Note: the PDK is modified. The flow below ran on IHP SG13G2 with a modified .lib file, in which the cells' delays, pin capacitances and power were randomly rescaled. The results are therefore not those of the original IHP SG13G2. The other PDK files (.lef, .gds, wire RC) are unchanged.

[src/rtl/alu_cmd_driver.sv]
// alu_cmd_driver: queues ALU commands in a small FIFO, issues them one at a
// time to an external combinational ALU and holds each captured result until
// the consumer takes it.
//
// Handshake rule for both the cmd_* and rsp_* interfaces: a transfer happens
// on a rising clk edge where valid and ready are both high; valid never
// depends on ready, and the payload is held stable while valid is high and
// ready is low.
module alu_cmd_driver #(
    parameter int DEPTH = 4,
    parameter int W     = 8
) (
    input  logic                       clk,
    input  logic                       rst,
    input  logic                       cmd_valid,
    output logic                       cmd_ready,
    input  logic [2:0]                 cmd_sel,
    input  logic [W-1:0]               cmd_a,
    input  logic [W-1:0]               cmd_b,
    output logic [W-1:0]               alu_a,
    output logic [W-1:0]               alu_b,
    output logic [2:0]                 alu_sel,
    input  logic [W-1:0]               alu_result,
    input  logic                       alu_zero,
    output logic                       rsp_valid,
    input  logic                       rsp_ready,
    output logic [W-1:0]               rsp_result,
    output logic                       rsp_zero,
    output logic [2:0]                 rsp_sel,
    output logic [$clog2(DEPTH):0]     cmd_count,
    output logic                       busy,
    output logic                       zero_err
);

    localparam int AW = $clog2(DEPTH);
    localparam int CW = AW + 1;
    localparam int FW = 3 + 2 * W;

    typedef enum logic [1:0] {
        IDLE  = 2'd0,
        ISSUE = 2'd1,
        RESP  = 2'd2
    } state_t;

    state_t            state_q, state_d;
    logic [FW-1:0]     mem_q [DEPTH];
    logic [AW-1:0]     wr_ptr_q, wr_ptr_d;
    logic [AW-1:0]     rd_ptr_q, rd_ptr_d;
    logic [CW-1:0]     count_q, count_d;
    logic [W-1:0]      alu_a_q, alu_a_d;
    logic [W-1:0]      alu_b_q, alu_b_d;
    logic [2:0]        alu_sel_q, alu_sel_d;
    logic              rsp_valid_q, rsp_valid_d;
    logic [W-1:0]      rsp_result_q, rsp_result_d;
    logic              rsp_zero_q, rsp_zero_d;
    logic [2:0]        rsp_sel_q, rsp_sel_d;
    logic              zero_err_q, zero_err_d;

    logic              fifo_empty;
    logic              push;
    logic              pop;
    logic [FW-1:0]     head;

    // Full blocks pushes even when a pop happens in the same cycle.
    assign cmd_ready  = (count_q != CW'(DEPTH));
    assign fifo_empty = (count_q == '0);
    assign push       = cmd_valid & cmd_ready;
    assign head       = mem_q[rd_ptr_q];

    // Command storage; entries are only meaningful between the pointers, so no reset.
    always_ff @(posedge clk) begin
        if (push) begin
            mem_q[wr_ptr_q] <= {cmd_sel, cmd_a, cmd_b};
        end
    end

    // FSM next state, FIFO pop decision, ALU drive and response capture.
    always_comb begin
        state_d      = state_q;
        pop          = 1'b0;
        alu_a_d      = alu_a_q;
        alu_b_d      = alu_b_q;
        alu_sel_d    = alu_sel_q;
        rsp_valid_d  = rsp_valid_q;
        rsp_result_d = rsp_result_q;
        rsp_zero_d   = rsp_zero_q;
        rsp_sel_d    = rsp_sel_q;
        zero_err_d   = zero_err_q;
        case (state_q)
            IDLE: begin
                if (!fifo_empty) begin
                    pop       = 1'b1;
                    alu_sel_d = head[FW-1 -: 3];
                    alu_a_d   = head[2*W-1 -: W];
                    alu_b_d   = head[W-1:0];
                    state_d   = ISSUE;
                end
            end
            ISSUE: begin
                rsp_result_d = alu_result;
                rsp_zero_d   = alu_zero;
                rsp_sel_d    = alu_sel_q;
                rsp_valid_d  = 1'b1;
                if (alu_zero != (alu_result == '0)) begin
                    zero_err_d = 1'b1;
                end
                state_d = RESP;
            end
            RESP: begin
                if (rsp_ready) begin
                    rsp_valid_d = 1'b0;
                    if (!fifo_empty) begin
                        pop       = 1'b1;
                        alu_sel_d = head[FW-1 -: 3];
                        alu_a_d   = head[2*W-1 -: W];
                        alu_b_d   = head[W-1:0];
                        state_d   = ISSUE;
                    end else begin
                        state_d = IDLE;
                    end
                end
            end
            default: begin
                state_d = IDLE;
            end
        endcase
    end

    // FIFO pointer and occupancy update; pointers wrap naturally at DEPTH.
    always_comb begin
        wr_ptr_d = wr_ptr_q;
        rd_ptr_d = rd_ptr_q;
        count_d  = count_q;
        if (push) begin
            wr_ptr_d = wr_ptr_q + AW'(1);
        end
        if (pop) begin
            rd_ptr_d = rd_ptr_q + AW'(1);
        end
        case ({push, pop})
            2'b10:   count_d = count_q + CW'(1);
            2'b01:   count_d = count_q - CW'(1);
            default: count_d = count_q;
        endcase
    end

    // State registers with synchronous reset.
    always_ff @(posedge clk) begin
        if (rst) begin
            state_q      <= IDLE;
            wr_ptr_q     <= '0;
            rd_ptr_q     <= '0;
            count_q      <= '0;
            alu_a_q      <= '0;
            alu_b_q      <= '0;
            alu_sel_q    <= 3'b111;
            rsp_valid_q  <= 1'b0;
            rsp_result_q <= '0;
            rsp_zero_q   <= 1'b0;
            rsp_sel_q    <= 3'b111;
            zero_err_q   <= 1'b0;
        end else begin
            state_q      <= state_d;
            wr_ptr_q     <= wr_ptr_d;
            rd_ptr_q     <= rd_ptr_d;
            count_q      <= count_d;
            alu_a_q      <= alu_a_d;
            alu_b_q      <= alu_b_d;
            alu_sel_q    <= alu_sel_d;
            rsp_valid_q  <= rsp_valid_d;
            rsp_result_q <= rsp_result_d;
            rsp_zero_q   <= rsp_zero_d;
            rsp_sel_q    <= rsp_sel_d;
            zero_err_q   <= zero_err_d;
        end
    end

    assign alu_a      = alu_a_q;
    assign alu_b      = alu_b_q;
    assign alu_sel    = alu_sel_q;
    assign rsp_valid  = rsp_valid_q;
    assign rsp_result = rsp_result_q;
    assign rsp_zero   = rsp_zero_q;
    assign rsp_sel    = rsp_sel_q;
    assign cmd_count  = count_q;
    assign busy       = (state_q != IDLE) || !fifo_empty;
    assign zero_err   = zero_err_q;

endmodule

[config.mk]
export PLATFORM = ihp-sg13g2
export DESIGN_NAME = alu_cmd_driver
export DESIGN_NICKNAME = d
export VERILOG_FILES = /design/src/rtl/alu_cmd_driver.sv
export SDC_FILE = /design/constraint.sdc
export NUM_CORES = 1
export LEC_CHECK = 0
export BUFFER_PORTS_ARGS = -buffer_cell sg13g2_buf_2
export CORE_MARGIN = 22
export CORE_UTILIZATION = 50
export DETAILED_ROUTE_END_ITERATION = 7
export LIB_FILES = /design/modified/sg13g2_stdcell_typ_1p20V_25C.lib
export PLACE_DENSITY = 0.72
export SLEW_MARGIN = 15
export SYNTH_ARGS = -nofsm -noshare
export SYNTH_HDL_FRONTEND = slang
export SYNTH_SLANG_ARGS = --single-unit
[constraint.sdc]
create_clock -name clk -period 2.4 [get_ports clk]
set_input_delay 0.48 -clock clk [delete_from_list [all_inputs] [get_ports clk]]
set_output_delay 0.48 -clock clk [all_outputs]
set_load 0.1 [all_outputs]
[ihp-sg13g2_excerpts/config.mk]
# Excerpt of ihp-sg13g2/config.mk
# The design's config.mk overrides what is set with ?=.
export DONT_USE_CELLS += \
sg13g2_lgcp_1 \
sg13g2_sighold \
sg13g2_slgcp_1 \
sg13g2_dfrbp_2
export IO_PLACER_V ?= Metal2
export IO_PLACER_H ?= Metal3
export MIN_ROUTING_LAYER    ?= Metal2
export MAX_ROUTING_LAYER    ?= Metal5
[ihp-sg13g2_excerpts/tech.lef]
# Excerpt of ihp-sg13g2/lef/sg13g2_tech.lef
LAYER Metal1
  TYPE ROUTING ;
  DIRECTION HORIZONTAL ;
  PITCH 0.42 ;
  WIDTH 0.16 ;
END Metal1
LAYER Metal2
  TYPE ROUTING ;
  DIRECTION VERTICAL ;
  PITCH 0.48 ;
  WIDTH 0.20 ;
END Metal2
LAYER Metal3
  TYPE ROUTING ;
  DIRECTION HORIZONTAL ;
  PITCH 0.42 ;
  WIDTH 0.20 ;
END Metal3
LAYER Metal4
  TYPE ROUTING ;
  DIRECTION VERTICAL ;
  PITCH 0.48 ;
  WIDTH 0.20 ;
END Metal4
LAYER Metal5
  TYPE ROUTING ;
  DIRECTION HORIZONTAL ;
  PITCH 0.42 ;
  WIDTH 0.20 ;
END Metal5
# Excerpt of ihp-sg13g2/lef/sg13g2_stdcell.lef
SITE CoreSite
  CLASS CORE ;
  SIZE 0.48 BY 3.78 ;
END CoreSite
[ihp-sg13g2_excerpts/setRC.tcl]
# Excerpt of ihp-sg13g2/setRC.tcl
# kohm/um and pF/um, for estimates until the routed wires are extracted.
set_layer_rc -layer Metal2 -resistance 2.53519E-03 -capacitance 1.69121E-04
set_layer_rc -layer Metal3 -resistance 1.54329E-03 -capacitance 1.82832E-04
set_layer_rc -layer Metal4 -resistance 6.31424E-04 -capacitance 1.66454E-04
set_layer_rc -layer Metal5 -resistance 6.84051E-04 -capacitance 8.57431E-05
set_wire_rc -signal -resistance 2.07259E-03 -capacitance 1.73072E-04
set_wire_rc -clock -resistance 2.48603E-03 -capacitance 1.44812E-04
[ihp-sg13g2_excerpts/modified/cells.lib]
/* modified .lib: these are not the original PDK's values */
/* An excerpt, not the whole library; the values are the modified ones that the flow read. Cells:
   for some kinds of gate, the type with the most total area after synthesis of the first run. Some
   cells of the worst setup path after synthesis of the first run are included. Delay tables are
   given for some arcs of that path, cut to the rows and columns near its slews and loads. Further
   tables are examples, with their first few index points only. Other cells, attributes and tables
   are omitted. */
/* /design/modified/sg13g2_stdcell_typ_1p20V_25C.lib (modified) */
library (sg13g2_stdcell_typ_1p20V_25C) {
  delay_model : table_lookup;
  capacitive_load_unit (1,pf);
  leakage_power_unit : "1pW";
  time_unit : "1ns";
  voltage_unit : "1V";
  nom_voltage : 1.2;
  power_lut_template (POWER_7x7ds1) {
    variable_1 : input_transition_time;
    variable_2 : total_output_net_capacitance;
  }
  lu_table_template (TIMING_DELAY_7x7ds1) {
    variable_1 : input_net_transition;
    variable_2 : total_output_net_capacitance;
  }
  power_lut_template (passive_POWER_7x1ds1) {
    variable_1 : input_transition_time;
  }
  cell (sg13g2_a21oi_1) {
    area : 9.072;
    cell_leakage_power : 257.573;
    pin (Y) {
      direction : "output";
      function : "!((A1*A2)+B1)";
      timing () {
        related_pin : "A1";
        timing_sense : negative_unate;
        timing_type : combinational;
        cell_rise (TIMING_DELAY_7x7ds1) {
          index_1 ("0.0186, 0.0966, 0.174");
          index_2 ("0.001, 0.0234");
          values ( \
            "0.0534776, 0.203721", \
            "0.0828185, 0.240725", \
            "0.0988797, 0.271835" \
          );
        }
      }
    }
    pin (A1) {
      direction : "input";
      capacitance : 0.00370712;
    }
    pin (A2) {
      direction : "input";
      capacitance : 0.00375087;
    }
    pin (B1) {
      direction : "input";
      capacitance : 0.0035403;
    }
  }
  cell (sg13g2_and2_1) {
    area : 9.072;
    cell_leakage_power : 287.605;
    pin (X) {
      direction : "output";
      function : "(A*B)";
      timing () {
        related_pin : "A";
        timing_sense : positive_unate;
        timing_type : combinational;
        cell_rise (TIMING_DELAY_7x7ds1) {
          index_1 ("0.0186, 0.0966");
          index_2 ("0.001, 0.0234");
          values ( \
            "0.0994462, 0.202623", \
            "0.147731, 0.252368" \
          );
        }
      }
    }
    pin (A) {
      direction : "input";
      capacitance : 0.00289852;
    }
    pin (B) {
      direction : "input";
      capacitance : 0.00289118;
    }
  }
  cell (sg13g2_buf_8) {
    area : 23.5872;
    cell_leakage_power : 1399.23;
    pin (X) {
      direction : "output";
      function : "A";
      timing () {
        related_pin : "A";
        timing_sense : positive_unate;
        timing_type : combinational;
        cell_fall (TIMING_DELAY_7x7ds1) {
          index_1 ("0.3294, 0.6408, 1.263");
          index_2 ("0.001, 0.1872");
          values ( \
            "0.228157, 0.33296", \
            "0.297653, 0.415895", \
            "0.384573, 0.522736" \
          );
        }
      }
    }
    pin (A) {
      direction : "input";
      capacitance : 0.00848012;
    }
  }
  cell (sg13g2_dfrbpq_1) {
    area : 48.9888;
    cell_leakage_power : 765.774;
    pin (Q) {
      direction : "output";
      function : "IQ";
      timing () {
        related_pin : "CLK";
        timing_sense : non_unate;
        timing_type : rising_edge;
        cell_fall (TIMING_DELAY_7x7ds1) {
          index_1 ("0.0186, 0.0966");
          index_2 ("0.108, 0.18");
          values ( \
            "0.58675, 0.82207", \
            "0.642533, 0.878535" \
          );
        }
      }
    }
    pin (CLK) {
      direction : "input";
      capacitance : 0.00276968;
      internal_power () {
        rise_power (passive_POWER_7x1ds1) {
          index_1 ("0.0186, 0.0966");
          values ( \
            "0.0125934, 0.012153" \
          );
        }
      }
    }
    pin (D) {
      direction : "input";
      capacitance : 0.00141962;
    }
    pin (RESET_B) {
      direction : "input";
      capacitance : 0.00508666;
    }
    ff (IQ,IQN) {
      clear : "RESET_B'";
      clocked_on : "CLK";
      next_state : "D";
    }
  }
  cell (sg13g2_inv_1) {
    area : 5.4432;
    cell_leakage_power : 110.886;
    pin (Y) {
      direction : "output";
      function : "!(A)";
      timing () {
        related_pin : "A";
        timing_sense : negative_unate;
        timing_type : combinational;
        cell_rise (TIMING_DELAY_7x7ds1) {
          index_1 ("0.0186, 0.0966, 0.174");
          index_2 ("0.001, 0.0234, 0.039");
          values ( \
            "0.0283793, 0.117158, 0.176829", \
            "0.0549701, 0.175783, 0.237832", \
            "0.0682538, 0.222221, 0.291507" \
          );
        }
      }
    }
    pin (A) {
      direction : "input";
      capacitance : 0.00346961;
    }
  }
  cell (sg13g2_mux2_1) {
    area : 18.144;
    cell_leakage_power : 477.898;
    pin (X) {
      direction : "output";
      function : "(!S*A0)+(S*A1)";
      timing () {
        related_pin : "A0";
        timing_sense : positive_unate;
        timing_type : combinational;
        cell_rise (TIMING_DELAY_7x7ds1) {
          index_1 ("0.0186, 0.0966, 0.174");
          index_2 ("0.001, 0.0234");
          values ( \
            "0.139972, 0.265091", \
            "0.202892, 0.328601", \
            "0.245709, 0.373" \
          );
        }
      }
      internal_power () {
        related_pin : "S";
        rise_power (POWER_7x7ds1) {
          index_1 ("0.0186, 0.0966, 0.174");
          index_2 ("0.001, 0.0234");
          values ( \
            "0.00744295, 0.00775504", \
            "0.00736805, 0.00766432", \
            "0.00734247, 0.00758068" \
          );
        }
      }
    }
    pin (A0) {
      direction : "input";
      capacitance : 0.00269713;
    }
    pin (A1) {
      direction : "input";
      capacitance : 0.00279807;
    }
    pin (S) {
      direction : "input";
      capacitance : 0.0048988;
    }
  }
  cell (sg13g2_nand2_1) {
    area : 7.2576;
    cell_leakage_power : 95.8698;
    pin (Y) {
      direction : "output";
      function : "!(A*B)";
      internal_power () {
        related_pin : "B";
        rise_power (POWER_7x7ds1) {
          index_1 ("0.0186, 0.0966");
          index_2 ("0.001, 0.0234");
          values ( \
            "0.00174552, 0.00187754", \
            "0.00160901, 0.00175573" \
          );
        }
      }
    }
    pin (A) {
      direction : "input";
      capacitance : 0.00331882;
    }
    pin (B) {
      direction : "input";
      capacitance : 0.00342484;
    }
  }
  cell (sg13g2_nand3b_1) {
    area : 12.7008;
    pin (Y) {
      direction : "output";
      function : "!(!A_N*B*C)";
      timing () {
        related_pin : "C";
        timing_sense : negative_unate;
        timing_type : combinational;
        cell_fall (TIMING_DELAY_7x7ds1) {
          index_1 ("0.0966, 0.174, 0.3294");
          index_2 ("0.039, 0.0648, 0.108");
          values ( \
            "0.509859, 0.755307, 1.16566", \
            "0.553261, 0.799315, 1.21014", \
            "0.633138, 0.884541, 1.29685" \
          );
        }
      }
    }
    pin (A_N) {
      direction : "input";
      capacitance : 0.00255594;
    }
    pin (B) {
      direction : "input";
      capacitance : 0.00341905;
    }
    pin (C) {
      direction : "input";
      capacitance : 0.00343832;
    }
  }
  cell (sg13g2_nor2_1) {
    area : 7.2576;
    cell_leakage_power : 165.018;
    pin (Y) {
      direction : "output";
      function : "!(A+B)";
    }
    pin (A) {
      direction : "input";
      capacitance : 0.00343597;
    }
    pin (B) {
      direction : "input";
      capacitance : 0.00329854;
    }
  }
  cell (sg13g2_nor3_1) {
    area : 9.072;
    pin (Y) {
      direction : "output";
      function : "!(A+B+C)";
      timing () {
        related_pin : "A";
        timing_sense : negative_unate;
        timing_type : combinational;
        cell_rise (TIMING_DELAY_7x7ds1) {
          index_1 ("0.0186, 0.0966");
          index_2 ("0.001, 0.0234");
          values ( \
            "0.0921199, 0.330722", \
            "0.122808, 0.363581" \
          );
        }
      }
    }
    pin (A) {
      direction : "input";
      capacitance : 0.00340241;
    }
    pin (B) {
      direction : "input";
      capacitance : 0.00341515;
    }
    pin (C) {
      direction : "input";
      capacitance : 0.0032756;
    }
  }
  cell (sg13g2_o21ai_1) {
    area : 9.072;
    cell_leakage_power : 148.169;
    pin (Y) {
      direction : "output";
      function : "!((A1+A2)*B1)";
      timing () {
        related_pin : "A1";
        timing_sense : negative_unate;
        timing_type : combinational;
        cell_rise (TIMING_DELAY_7x7ds1) {
          index_1 ("0.0186, 0.0966, 0.174");
          index_2 ("0.001, 0.0234, 0.039");
          values ( \
            "0.0768677, 0.257171, 0.380632", \
            "0.109651, 0.294437, 0.418223", \
            "0.130967, 0.32633, 0.450569" \
          );
        }
      }
    }
    pin (A1) {
      direction : "input";
      capacitance : 0.00323669;
    }
    pin (A2) {
      direction : "input";
      capacitance : 0.00320698;
    }
    pin (B1) {
      direction : "input";
      capacitance : 0.00308124;
    }
  }
  cell (sg13g2_or4_1) {
    area : 14.5152;
    cell_leakage_power : 289.174;
    pin (X) {
      direction : "output";
      function : "(A+B+C+D)";
      timing () {
        related_pin : "A";
        timing_sense : positive_unate;
        timing_type : combinational;
        cell_rise (TIMING_DELAY_7x7ds1) {
          index_1 ("0.0186, 0.0966, 0.174");
          index_2 ("0.001, 0.0234, 0.039");
          values ( \
            "0.10808, 0.219506, 0.290202", \
            "0.177008, 0.288189, 0.358909", \
            "0.224638, 0.337795, 0.408258" \
          );
        }
      }
    }
    pin (A) {
      direction : "input";
      capacitance : 0.00271724;
    }
    pin (B) {
      direction : "input";
      capacitance : 0.00262201;
    }
    pin (C) {
      direction : "input";
      capacitance : 0.00258761;
    }
    pin (D) {
      direction : "input";
      capacitance : 0.0025014;
    }
  }
  cell (sg13g2_tiehi) {
    area : 7.2576;
    cell_leakage_power : 113.81;
    pin (L_HI) {
      direction : "output";
      function : "1";
    }
  }
  cell (sg13g2_xnor2_1) {
    area : 14.5152;
    cell_leakage_power : 264.883;
    pin (Y) {
      direction : "output";
      function : "!(A^B)";
      timing () {
        related_pin : "A";
        timing_sense : non_unate;
        timing_type : combinational;
        cell_rise (TIMING_DELAY_7x7ds1) {
          index_1 ("0.0186, 0.0966, 0.174");
          index_2 ("0.001, 0.0234");
          values ( \
            "0.0527642, 0.180823", \
            "0.0794797, 0.212026", \
            "0.0960758, 0.238976" \
          );
        }
      }
    }
    pin (A) {
      direction : "input";
      capacitance : 0.00640884;
    }
    pin (B) {
      direction : "input";
      capacitance : 0.00580067;
    }
  }
}
# results with the modified .lib
## The excerpt's cells in the synthesized netlist of the first run

Instances and area:

| cell type | count | area of all instances (µm²) |
|---|---|---|
| dfrbpq_1 | 120 | 5878.7 |
| mux2_1 | 77 | 1397.1 |
| nand2_1 | 65 | 471.7 |
| a21oi_1 | 35 | 317.5 |
| buf_8 | 10 | 235.9 |
| nand3b_1 | 6 | 76.2 |
| or4_1 | 3 | 43.5 |
| nor2_1 | 5 | 36.3 |
| nor3_1 | 4 | 36.3 |
| o21ai_1 | 4 | 36.3 |
| inv_1 | 6 | 32.7 |
| xnor2_1 | 2 | 29.0 |
| and2_1 | 3 | 27.2 |
| tiehi | 1 | 7.3 |
| other types (16) | 65 | 1197.5 |
| all cells | 406 | 9823.2 |

## Cell delays on the worst setup path before layout of the first run

Ideal clock, no wire load.

- Kind: register to output
- Clock arrival at the launching flip-flop: 0.0000 ns

Arcs:

| cell type | arc | edges | input transition (ns) | fanout | output load (pF) | arc delay (ns) |
|---|---|---|---|---|---|---|
| dfrbpq_1 | CLK -> Q | rise -> fall | 0.0000 | 2 | 0.1083 | 0.5746 |
| buf_8 | A -> X | fall -> fall | 0.4917 | 9 | 0.0302 | 0.2819 |
| nor3_1 | A -> Y | fall -> rise | 0.0661 | 3 | 0.0097 | 0.2037 |
| nand3b_1 | C -> Y | rise -> fall | 0.1986 | 1 | 0.1000 | 1.1478 |

- Arrival: 2.2080 ns
- Data required time: 1.9200 ns
- Slack: -0.2880 ns

# results with the modified .lib
==> impl_summary.md, run 1 <==
Run status
The flow ran to the end, but the final reports show violations. The checks that failed: fanout limit.

Setup path
The slack of the worst reg-to-reg path is 0.38 ns. Along the worst path, the maximum fanout reaches 6. The depth of the worst register-to-register path is 5. Following the worst setup path forward leads to its endpoint at busy.

The data required time at the worst endpoint is 1.92 ns. The worst setup path startpoint is state_q[0]$_SDFFE_PP0P_. STA puts the critical path data arrival time at 1.57 ns. STA classifies the critical path endpoint as an output pin. The worst setup path category is register to output pin. In this run the critical register-to-register path is captured at mem_q[2][17]$_DFFE_PP_. STA classifies the critical path startpoint as a register. The launch instance of the worst register-to-register path is cmd_count[1]$_SDFFE_PP0P_.

Clock network
The count of clock tree sinks is 120. The number of buffers on the longest clock path is 3. The total setup buffers inserted after CTS is 0.

The number of hold buffers added after CTS was 0. At the later pin of the worst-skew pair, clock insertion delay measures 0.55 ns. The post-cts resize count is 0. The clock buffer count from CTS is 49. The CTS tree is done. Clock tree synthesis selected as its root buffer the cell sg13g2_buf_8.

The H-tree depth reported by CTS is 5. Clock-pin slew was measured on the worst setup and hold paths at 0.03 ns.

Power and ir drop
The total power density per cell area is 550.2 nW/um^2. After layout, the design draws a total of 7.017 mW. The share of total power dissipated in sequential elements is 0.549. The net switching power figure is 1.309 mW. The internal portion of the total power is 5.707 mW. The fraction of power spent switching nets is 0.1866.

The share of total power in combinational logic is 0.099. The leakage power of the design is 939.4 nW. The share of total power in the clock network is 0.352.

The peak supply drop is 0.01549 V.

Final layout
0 antenna diodes ended up in the layout. The final layout contains 681 nets. The core occupancy in the finished layout is 0.6710. Of the cells placed in the final design, the portion with a size suffix greater than 1 is 0.2122. The relative area change from synthesis to final layout is 29.83%.

The post-route standard cell area excluding fillers is 12,750 sq um.

Placed design
The final weighted congestion in routability-driven placement is 0.5147. The HPWL after detailed placement is 12.60 mm. In this run the cell area measured after placement is 11,180 sq um. The total of buffers placed on input and output ports is 69.

Job
Max-cap violations in this run came to 0.

Routing
The total detailed-routing wirelength is 17.44 mm. Detailed routing inserted a total of 3,643 vias. The remaining antenna violation count is 0. The DRC violation count after routing is 0. The detailed-routed wire length on Metal4 is 238 um. After detailed routing, the wire length on Metal2 is 9.634 mm. In the routed layout, each cell is associated on average with a via count of 5.562.

The first routing iteration left 141 violations. The detail-routed net length per standard cell is 26.63 um. The first TritonRoute pass finished after 4 iterations. The Metal3 routed wirelength is 7.570 mm.

Floorplan
Across the placement rows, the number of tap cells is 0. The top-level I/O count is 70. The die covers 33,920 sq um. The die width is 184.2 um. Row generation in the floorplan step produced 36 rows. For this configuration, the core starts out at a cell density of 0.5168.

The core region is 19,010 sq um. The die is 184.2 um tall.

STA
Setup repair after global routing left no endpoint under its margin. The count of final hold-check violations was 0. The number of max-fanout violations in the final report is 1. The total count of max-transition violations in the final report is 0. The total of endpoints with negative setup slack in the final report is 0. Dividing the final minimum period by the clock period gives 0.8525. On the final layout, the worst clock skew is 0.008512 ns. The worst slew slack as a fraction of its limit is 0.8260. For the final routed database, the setup TNS stands at 0 ns. At the pin with the least slew margin, the transition time is 0.4363 ns. The fmax is 488.8 MHz. The worst path in the final design needs a cycle of 2.046 ns, including I/O delays and setup.

Synthesis
The number of warnings reported in the yosys synthesis log is 1. The number of synthesized register bits is 120. For this run, the register share of the synthesized area comes to 0.5984. The unique cell type count in the Yosys netlist is 30. Synthesis handed over a netlist of 406 instances.

The synthesized netlist occupies a cell area of 9823 sq um. The post-synthesis average cell area is 24.19 sq um.

Global route
Summed over all layers, the global routing overflow is 0. The first global-routing pass estimated 26.81 mm of wire. The largest net degree at the start of global routing is 17. The via count of the first global-routing pass is 3,905. The initial antenna violation count is 0. The global-route total usage across every layer is 0.07065.

Worst hold path
The worst min-delay path category is primary input to register.
-- layer usage --
metal	part of all wire	GRT usage
Metal5	0	0
Metal4	0.014	0.0002669
Metal3	0.43	0.1093
Metal2	0.55	0.1815
-- registers in the layout, summed over array words and instances (netlist names), named ones only --
name / flops
mem_q: 76
alu_a: 8
alu_b: 8
rsp_result: 8
alu_sel: 3
cmd_count: 3
rsp_sel: 3
rd_ptr_q: 2
state_q: 2
wr_ptr_q: 2
rsp_valid: 1
rsp_zero: 1
zero_err: 1
-- synthesized netlist by cell type --
cell | count | area, sq um
sg13g2_buf_1 | 9 | 65.32
sg13g2_nor4_1 | 2 | 21.77
sg13g2_nand3b_1 | 6 | 76.20
sg13g2_nand3_1 | 6 | 54.43
sg13g2_nand2_1 | 65 | 471.7
sg13g2_o21ai_1 | 4 | 36.29
sg13g2_buf_8 | 10 | 235.9
sg13g2_a21oi_1 | 35 | 317.5
sg13g2_a21o_1 | 2 | 25.40
sg13g2_a21oi_2 | 1 | 14.52
sg13g2_inv_2 | 1 | 7.258
sg13g2_nor2_2 | 1 | 10.89
sg13g2_mux4_1 | 19 | 723.9
sg13g2_nand4_1 | 1 | 10.89
sg13g2_nor2b_1 | 3 | 27.22
sg13g2_nor3_1 | 4 | 36.29
sg13g2_and3_1 | 2 | 25.40
sg13g2_or3_1 | 1 | 12.70
sg13g2_dfrbpq_1 | 120 | 5879
sg13g2_a221oi_1 | 2 | 29.03
sg13g2_tiehi | 1 | 7.258
sg13g2_nor2_1 | 5 | 36.29
sg13g2_nand2b_1 | 3 | 27.22
sg13g2_or4_1 | 3 | 43.55
sg13g2_mux2_1 | 77 | 1397
sg13g2_and2_1 | 3 | 27.22
sg13g2_buf_4 | 6 | 87.09
sg13g2_xnor2_1 | 2 | 29.03
sg13g2_inv_1 | 6 | 32.66
sg13g2_buf_2 | 6 | 54.43
-- worst min-delay path by stage --
stage,startpoint,to,depth (start not counted)
2_1_floorplan,rd_ptr_q[1]$_SDFFE_PP0P_,register,2
3_3_place_gp,rd_ptr_q[1]$_SDFFE_PP0P_,rd_ptr_q[1]$_SDFFE_PP0P_,2
3_5_place_dp,rsp_result[4]$_SDFFE_PP0P_,rsp_result[4]$_SDFFE_PP0P_,2
4_1_cts,rsp_ready,rsp_valid$_SDFFE_PP0P_,2
5_1_grt,rsp_ready,rsp_valid$_SDFFE_PP0P_,2
6_report,rsp_ready,rsp_valid$_SDFFE_PP0P_,2
-- critical path, cell delays in order (launching register included) --
cell and delay, ns:
sg13g2_dfrbpq_1 0.34, sg13g2_inv_1 0.19, sg13g2_nand3b_1 0.13, sg13g2_buf_2 0.35
-- stage by stage --
stage | hold slack, ns | cells | worst slack, ns
detailed placement | 0.4446 | 598 | 0.1325
finish | 0.1827 | 655 | 0.3541
CTS | 0.1564 | 655 | 0.3296
global placement | 0.4305 | 598 | 0.1684
global route | 0.1439 | 655 | 0.1971
floorplan | 0.4131 | 525 | 0.02159
-- power by group through the flow --
stage | Sequential (mW) | Clock (mW) | Combinational [mW]
floorplan | 3.97 | 0 | 0.430
global placement | 3.87 | 0 | 0.676
detailed placement | 3.88 | 0 | 0.691
CTS | 3.86 | 2.49 | 0.701
global route | 3.88 | 2.60 | 0.754
finish | 3.85 | 2.47 | 0.698
-- cell usage in the layout (no fill, tap or decap) --
cell,instances
sg13g2_nand2b_1,3
sg13g2_a221oi_1,2
sg13g2_o21ai_1,4
sg13g2_nor4_1,2
sg13g2_or3_1,1
sg13g2_inv_1,6
sg13g2_and2_1,3
sg13g2_nand4_1,1
sg13g2_buf_16,16
sg13g2_mux4_1,19
sg13g2_dfrbpq_1,117
sg13g2_nor3_2,1
sg13g2_xnor2_1,2
sg13g2_tiehi,120
sg13g2_nand3_1,6
sg13g2_buf_8,35
sg13g2_a21oi_1,35
sg13g2_nor2_1,5
sg13g2_nor2b_1,3
sg13g2_buf_1,29
sg13g2_nor3_1,3
sg13g2_nand3b_1,6
sg13g2_mux2_1,77
sg13g2_nor2_2,1
sg13g2_dfrbpq_2,3
sg13g2_and3_1,2
sg13g2_a21o_1,2
sg13g2_a21oi_2,1
sg13g2_inv_2,1
sg13g2_or4_1,3
sg13g2_buf_2,81
sg13g2_nand2_1,65
-- cell type report --
type / count / area (sq um)
Fill cell: 842 / 6254
Sequential cell: 120 / 5884
Multi-Input combinational cell: 247 / 3462
Clock buffer: 57 / 1577
Timing Repair Buffer: 104 / 919.9
Tie cell: 120 / 870.9
Inverter: 7 / 39.92
-- kinds of logic after synthesis --
family / after synthesis / synth area share
DFF: 120 / 0.5984
and+or+nand+nor: 105 / 0.08977
muxes: 96 / 0.2159
AOI/OAI and AO/OA: 44 / 0.04304
buffers and inverters: 38 / 0.04913
xor gates and xnor gates: 2 / 0.002955
other: 1 / 0.0007388
No activity file was read; power rests on OpenSTA's default activity.
==> run 2, diff against run 1 <==
--- a/config.mk
+++ b/config.mk
@@ -8,6 +8,7 @@
 export BUFFER_PORTS_ARGS = -buffer_cell sg13g2_buf_2
 export CORE_MARGIN = 22
 export CORE_UTILIZATION = 50
+export CTS_CLUSTER_DIAMETER = 50
 export DETAILED_ROUTE_END_ITERATION = 7
 export LIB_FILES = /design/modified/sg13g2_stdcell_typ_1p20V_25C.lib
 export PLACE_DENSITY = 0.72
==> constraint.sdc (replaced) <==
create_clock -name clk -period 2.4 [get_ports clk]
set_input_delay 0.12 -clock clk [delete_from_list [all_inputs] [get_ports clk]]
set_output_delay 0.12 -clock clk [all_outputs]
set_load 0.1 [all_outputs]
# results with the modified .lib
==> run 2 against run 1 <==
The flow still finishes with violations (fanout limit); register-to-register slack lost 0.20 ns; sequential share of layout area down 1.7 points; clock power hardly changed; combinational power rose by 2%; hold slack lost 0.14 ns; wire length grew 1.7%; power grew 0.15%; non-clock buffer count increased by 30; critical path depth grew 3; clock skew about the same; critical endpoint is now rsp_result[7]$_SDFFE_PP0P_; largest power group unchanged.
==> impl_summary.md, run 2 (synthesis results as in run 1) <==
Run status
The run finished, with violations left. The checks that failed: fanout limit.

Routing
The wire length on Metal2 is 9.974 mm (+3.5%). The number of vias in the routed layout is 3,756 (+3.1%). The mean number of vias per cell was 5.483 (-1.4%). The DRC violation count after routing is 0 (unchanged). The detailed-routed wire length on Metal4 is 394 um (+66%). The Metal3 routed wirelength is 7.367 mm (-2.7%).

The remaining antenna violation count is 0 (unchanged). The number of DRC markers in iteration 0 is 189 (+34%). The first-pass detailed-route iteration total came to 4 (unchanged). The detail-routed net length per standard cell is 25.89 um (-2.8%). The total detailed-routing wirelength is 17.74 mm (+1.7%).

Floorplan
The number of tap cells added at floorplan is 0 (unchanged). The standard cell core area is 19,010 sq um (unchanged). The floorplan die area is 33,920 sq um (unchanged).

The top-level I/O count is 70 (unchanged). The die width was 184.2 um (unchanged). The floorplan die height was 184.2 um (unchanged). The standard-cell row count is 36 (unchanged).

The effective utilization at floorplan is 0.5168 (unchanged).

Placed design
The number of placed cells counting well taps is 598 (unchanged). The total of buffers placed on input and output ports is 69 (unchanged). The final weighted congestion in routability-driven placement is 0.5096 (-0.99%). The HPWL after detailed placement is 12.33 mm (-2.1%). The cell area after placement is 11,150 sq um (-0.20%).

Setup path
The data arrival time of the critical path is 2.58 ns (+1.01 ns). The worst setup path startpoint is state_q[0]$_SDFFE_PP0P_. The launch instance of the worst register-to-register path is state_q[0]$_SDFFE_PP0P_.

The maximum fanout along the worst path was 8 (+2). The family with the most delay on the worst path is buffers and inverters. Walking the worst path, the cells encountered are inv_1, nor2_1, buf_1, nand2_1, a21oi_1, dlygate4sd3_1. The critical path is of the register to register type.

The slowest stage of the critical path belongs to the cell sg13g2_dlygate4sd3_1. STA classifies the critical path startpoint as a register. STA classifies the critical path endpoint as a register. The largest stage delay on the critical path is 0.55 ns (+0.20 ns).

The number of buffers and inverters on the critical path is 3 (+1). The data required time at the worst endpoint came to 2.76 ns (+0.84 ns).

Final layout
The core occupancy in the finished layout is 0.6956 (+0.02463). The register with the most flip-flops is mem_q. The proportion of layout cells with a drive suffix above 1 is 0.1971 (-0.01513). Leaving out fill and tap cells, the most frequent cells in the layout are 120 x sg13g2_dfrbpq_1, 120 x sg13g2_tiehi, 81 x sg13g2_buf_2, 77 x sg13g2_mux2_1, 65 x sg13g2_nand2_1.

The count of nets after finishing is 711 (+4.4%). From synthesis to final layout, the design area changed by 34.60%. The flip-flop count of the largest register after layout is 76 (unchanged). The post-route standard cell area excluding fillers was 13,220 sq um (+3.7%). The number of standard cells in the final layout excluding fillers is 685 (+4.6%). The antenna diode count is 0 (unchanged).

Clock network
The clock latency of the later-clocked register in the worst-skew pair is 0.54 ns (about the same). The post-CTS clock slew at the launch and capture registers of the worst setup and hold paths is 0.03 ns (about the same). The buffer cell driving the clock tree root is sg13g2_buf_8.

The count of hold buffers inserted by post-cts repair is 30 (+30). The total setup buffers inserted after CTS is 0 (unchanged). TritonCTS built the clock tree. The number of buffers on the longest clock path came to 3 (unchanged). The post-cts resize count is 0 (unchanged). The H-tree depth reported by CTS is 5 (unchanged). The count of clock tree sinks was 120 (unchanged). The clock buffer count from CTS is 49 (unchanged).

Power and ir drop
The leakage power of the design is 916.5 nW (-2.4%). The fraction of power spent switching nets is 0.1846 (-0.001954). The internal power consumption was 5.729 mW (+0.39%). The share of total power in the clock network is 0.350 (-0.002). The share of total power in combinational logic was 0.101 (+0.002).

The net switching power figure is 1.297 mW (-0.90%). The total power density per cell area came to 531.5 nW/um^2 (-3.4%). The fraction of power consumed by sequential logic was 0.548 (about the same). The peak supply drop is 0.006943 V (-55%).

STA
The total of endpoints with negative setup slack in the final report is 0 (unchanged). The total count of max-transition violations in the final report is 0 (unchanged). The pin slew with the least headroom to its limit came to 0.6134 ns (+0.1771 ns). Setup repair after global routing left no endpoint under its margin. The number of max-fanout violations in the final report came to 1 (unchanged). The worst slew slack as a fraction of its limit was 0.7554 (-0.07063). The worst setup skew after layout is 0.008561 ns (+0.00004885 ns). The count of final hold-check violations is 0 (unchanged). The setup TNS is 0 ns (unchanged).

The period utilization is 0.9262 (+0.07375). The fmax is 449.9 MHz (-8.0%). The minimum clock period was 2.223 ns (+0.1770 ns).

Worst hold path
The tightest min-delay check is of the primary input to register type. In this run the most critical hold path is launched from cmd_valid.

Global route
The global-route total usage across every layer is 0.07237 (+0.001717). The residual overflow from global routing is 0 (unchanged). The via count of the first global-routing pass is 4,071 (+4.3%). The initial antenna violation count is 0 (unchanged). The first-pass GRT wire length is 27.61 mm (+3.0%). The largest net degree at the start of global routing is 17 (unchanged).

Job
The number of maximum-capacitance violations is 0 (unchanged).
-- run 2: cell types whose count changed in the layout (fill, tap and decap cells not counted) --
cell                  previous run  this run
sg13g2_buf_8                    35        34
sg13g2_nor3_2                    1         0
sg13g2_dlygate4sd3_1             0        30
sg13g2_buf_4                     0         1
sg13g2_dfrbpq_1                117       120
sg13g2_nor3_1                    3         4
sg13g2_dfrbpq_2                  3         0
-- run 2: path summary, 6_finish.rpt --
kind,to,slack [ns],cells after the start
worst max register to register,rsp_result[7]$_SDFFE_PP0P_,0.18,6
worst max-delay path,rsp_result[7]$_SDFFE_PP0P_,0.18,6
worst min register to register,alu_a[1]$_SDFFE_PP0P_,0.45,2
worst min-delay path,wr_ptr_q[0]$_SDFFE_PP0P_,0.04,5
-- run 2: per-stage QoR --
stage	power [mW]	setup WS, ns	hold slack, ns
2_1_floorplan	4.399	0.07202	0.2354
3_3_place_gp	4.546	0.3366	0.3068
3_5_place_dp	4.570	0.2945	0.3223
4_1_cts	7.057	0.2098	0.02158
5_1_grt	7.250	0.01184	0.04828
6_report	7.028	0.1771	0.03920
-- run 2: per-layer routing --
metal,part of all wire,vias to the layer above,GRT usage
Metal4,0.022,0,0.001601
Metal5,0,-,0
Metal3,0.42,61,0.1065
Metal2,0.56,1706,0.1916
Metal1,-,1989,-
-- run 2: worst register-to-register path: stages (launching register included) --
cell and delay, ns:
sg13g2_dfrbpq_1 0.35, sg13g2_inv_1 0.20, sg13g2_nor2_1 0.32, sg13g2_buf_1 0.35, sg13g2_nand2_1 0.17, sg13g2_a21oi_1 0.11, sg13g2_dlygate4sd3_1 0.55
-- run 2: power by group through the flow --
stage / sequential (mW) / combinational [mW] / clock, mW
2_1_floorplan: 3.97 / 0.430 / 0
3_3_place_gp: 3.88 / 0.667 / 0
3_5_place_dp: 3.89 / 0.680 / 0
4_1_cts: 3.86 / 0.714 / 2.48
5_1_grt: 3.89 / 0.769 / 2.59
6_report: 3.85 / 0.711 / 2.46
-- run 2: final cells by class --
cell class | instances | area (sq um)
sequential | 120 | 5879
fill | 786 | 5786
multi-input combinational | 247 | 3455
clock buffer | 57 | 1577
timing repair buffer | 134 | 1401
tie | 120 | 870.9
inverter | 7 | 39.92
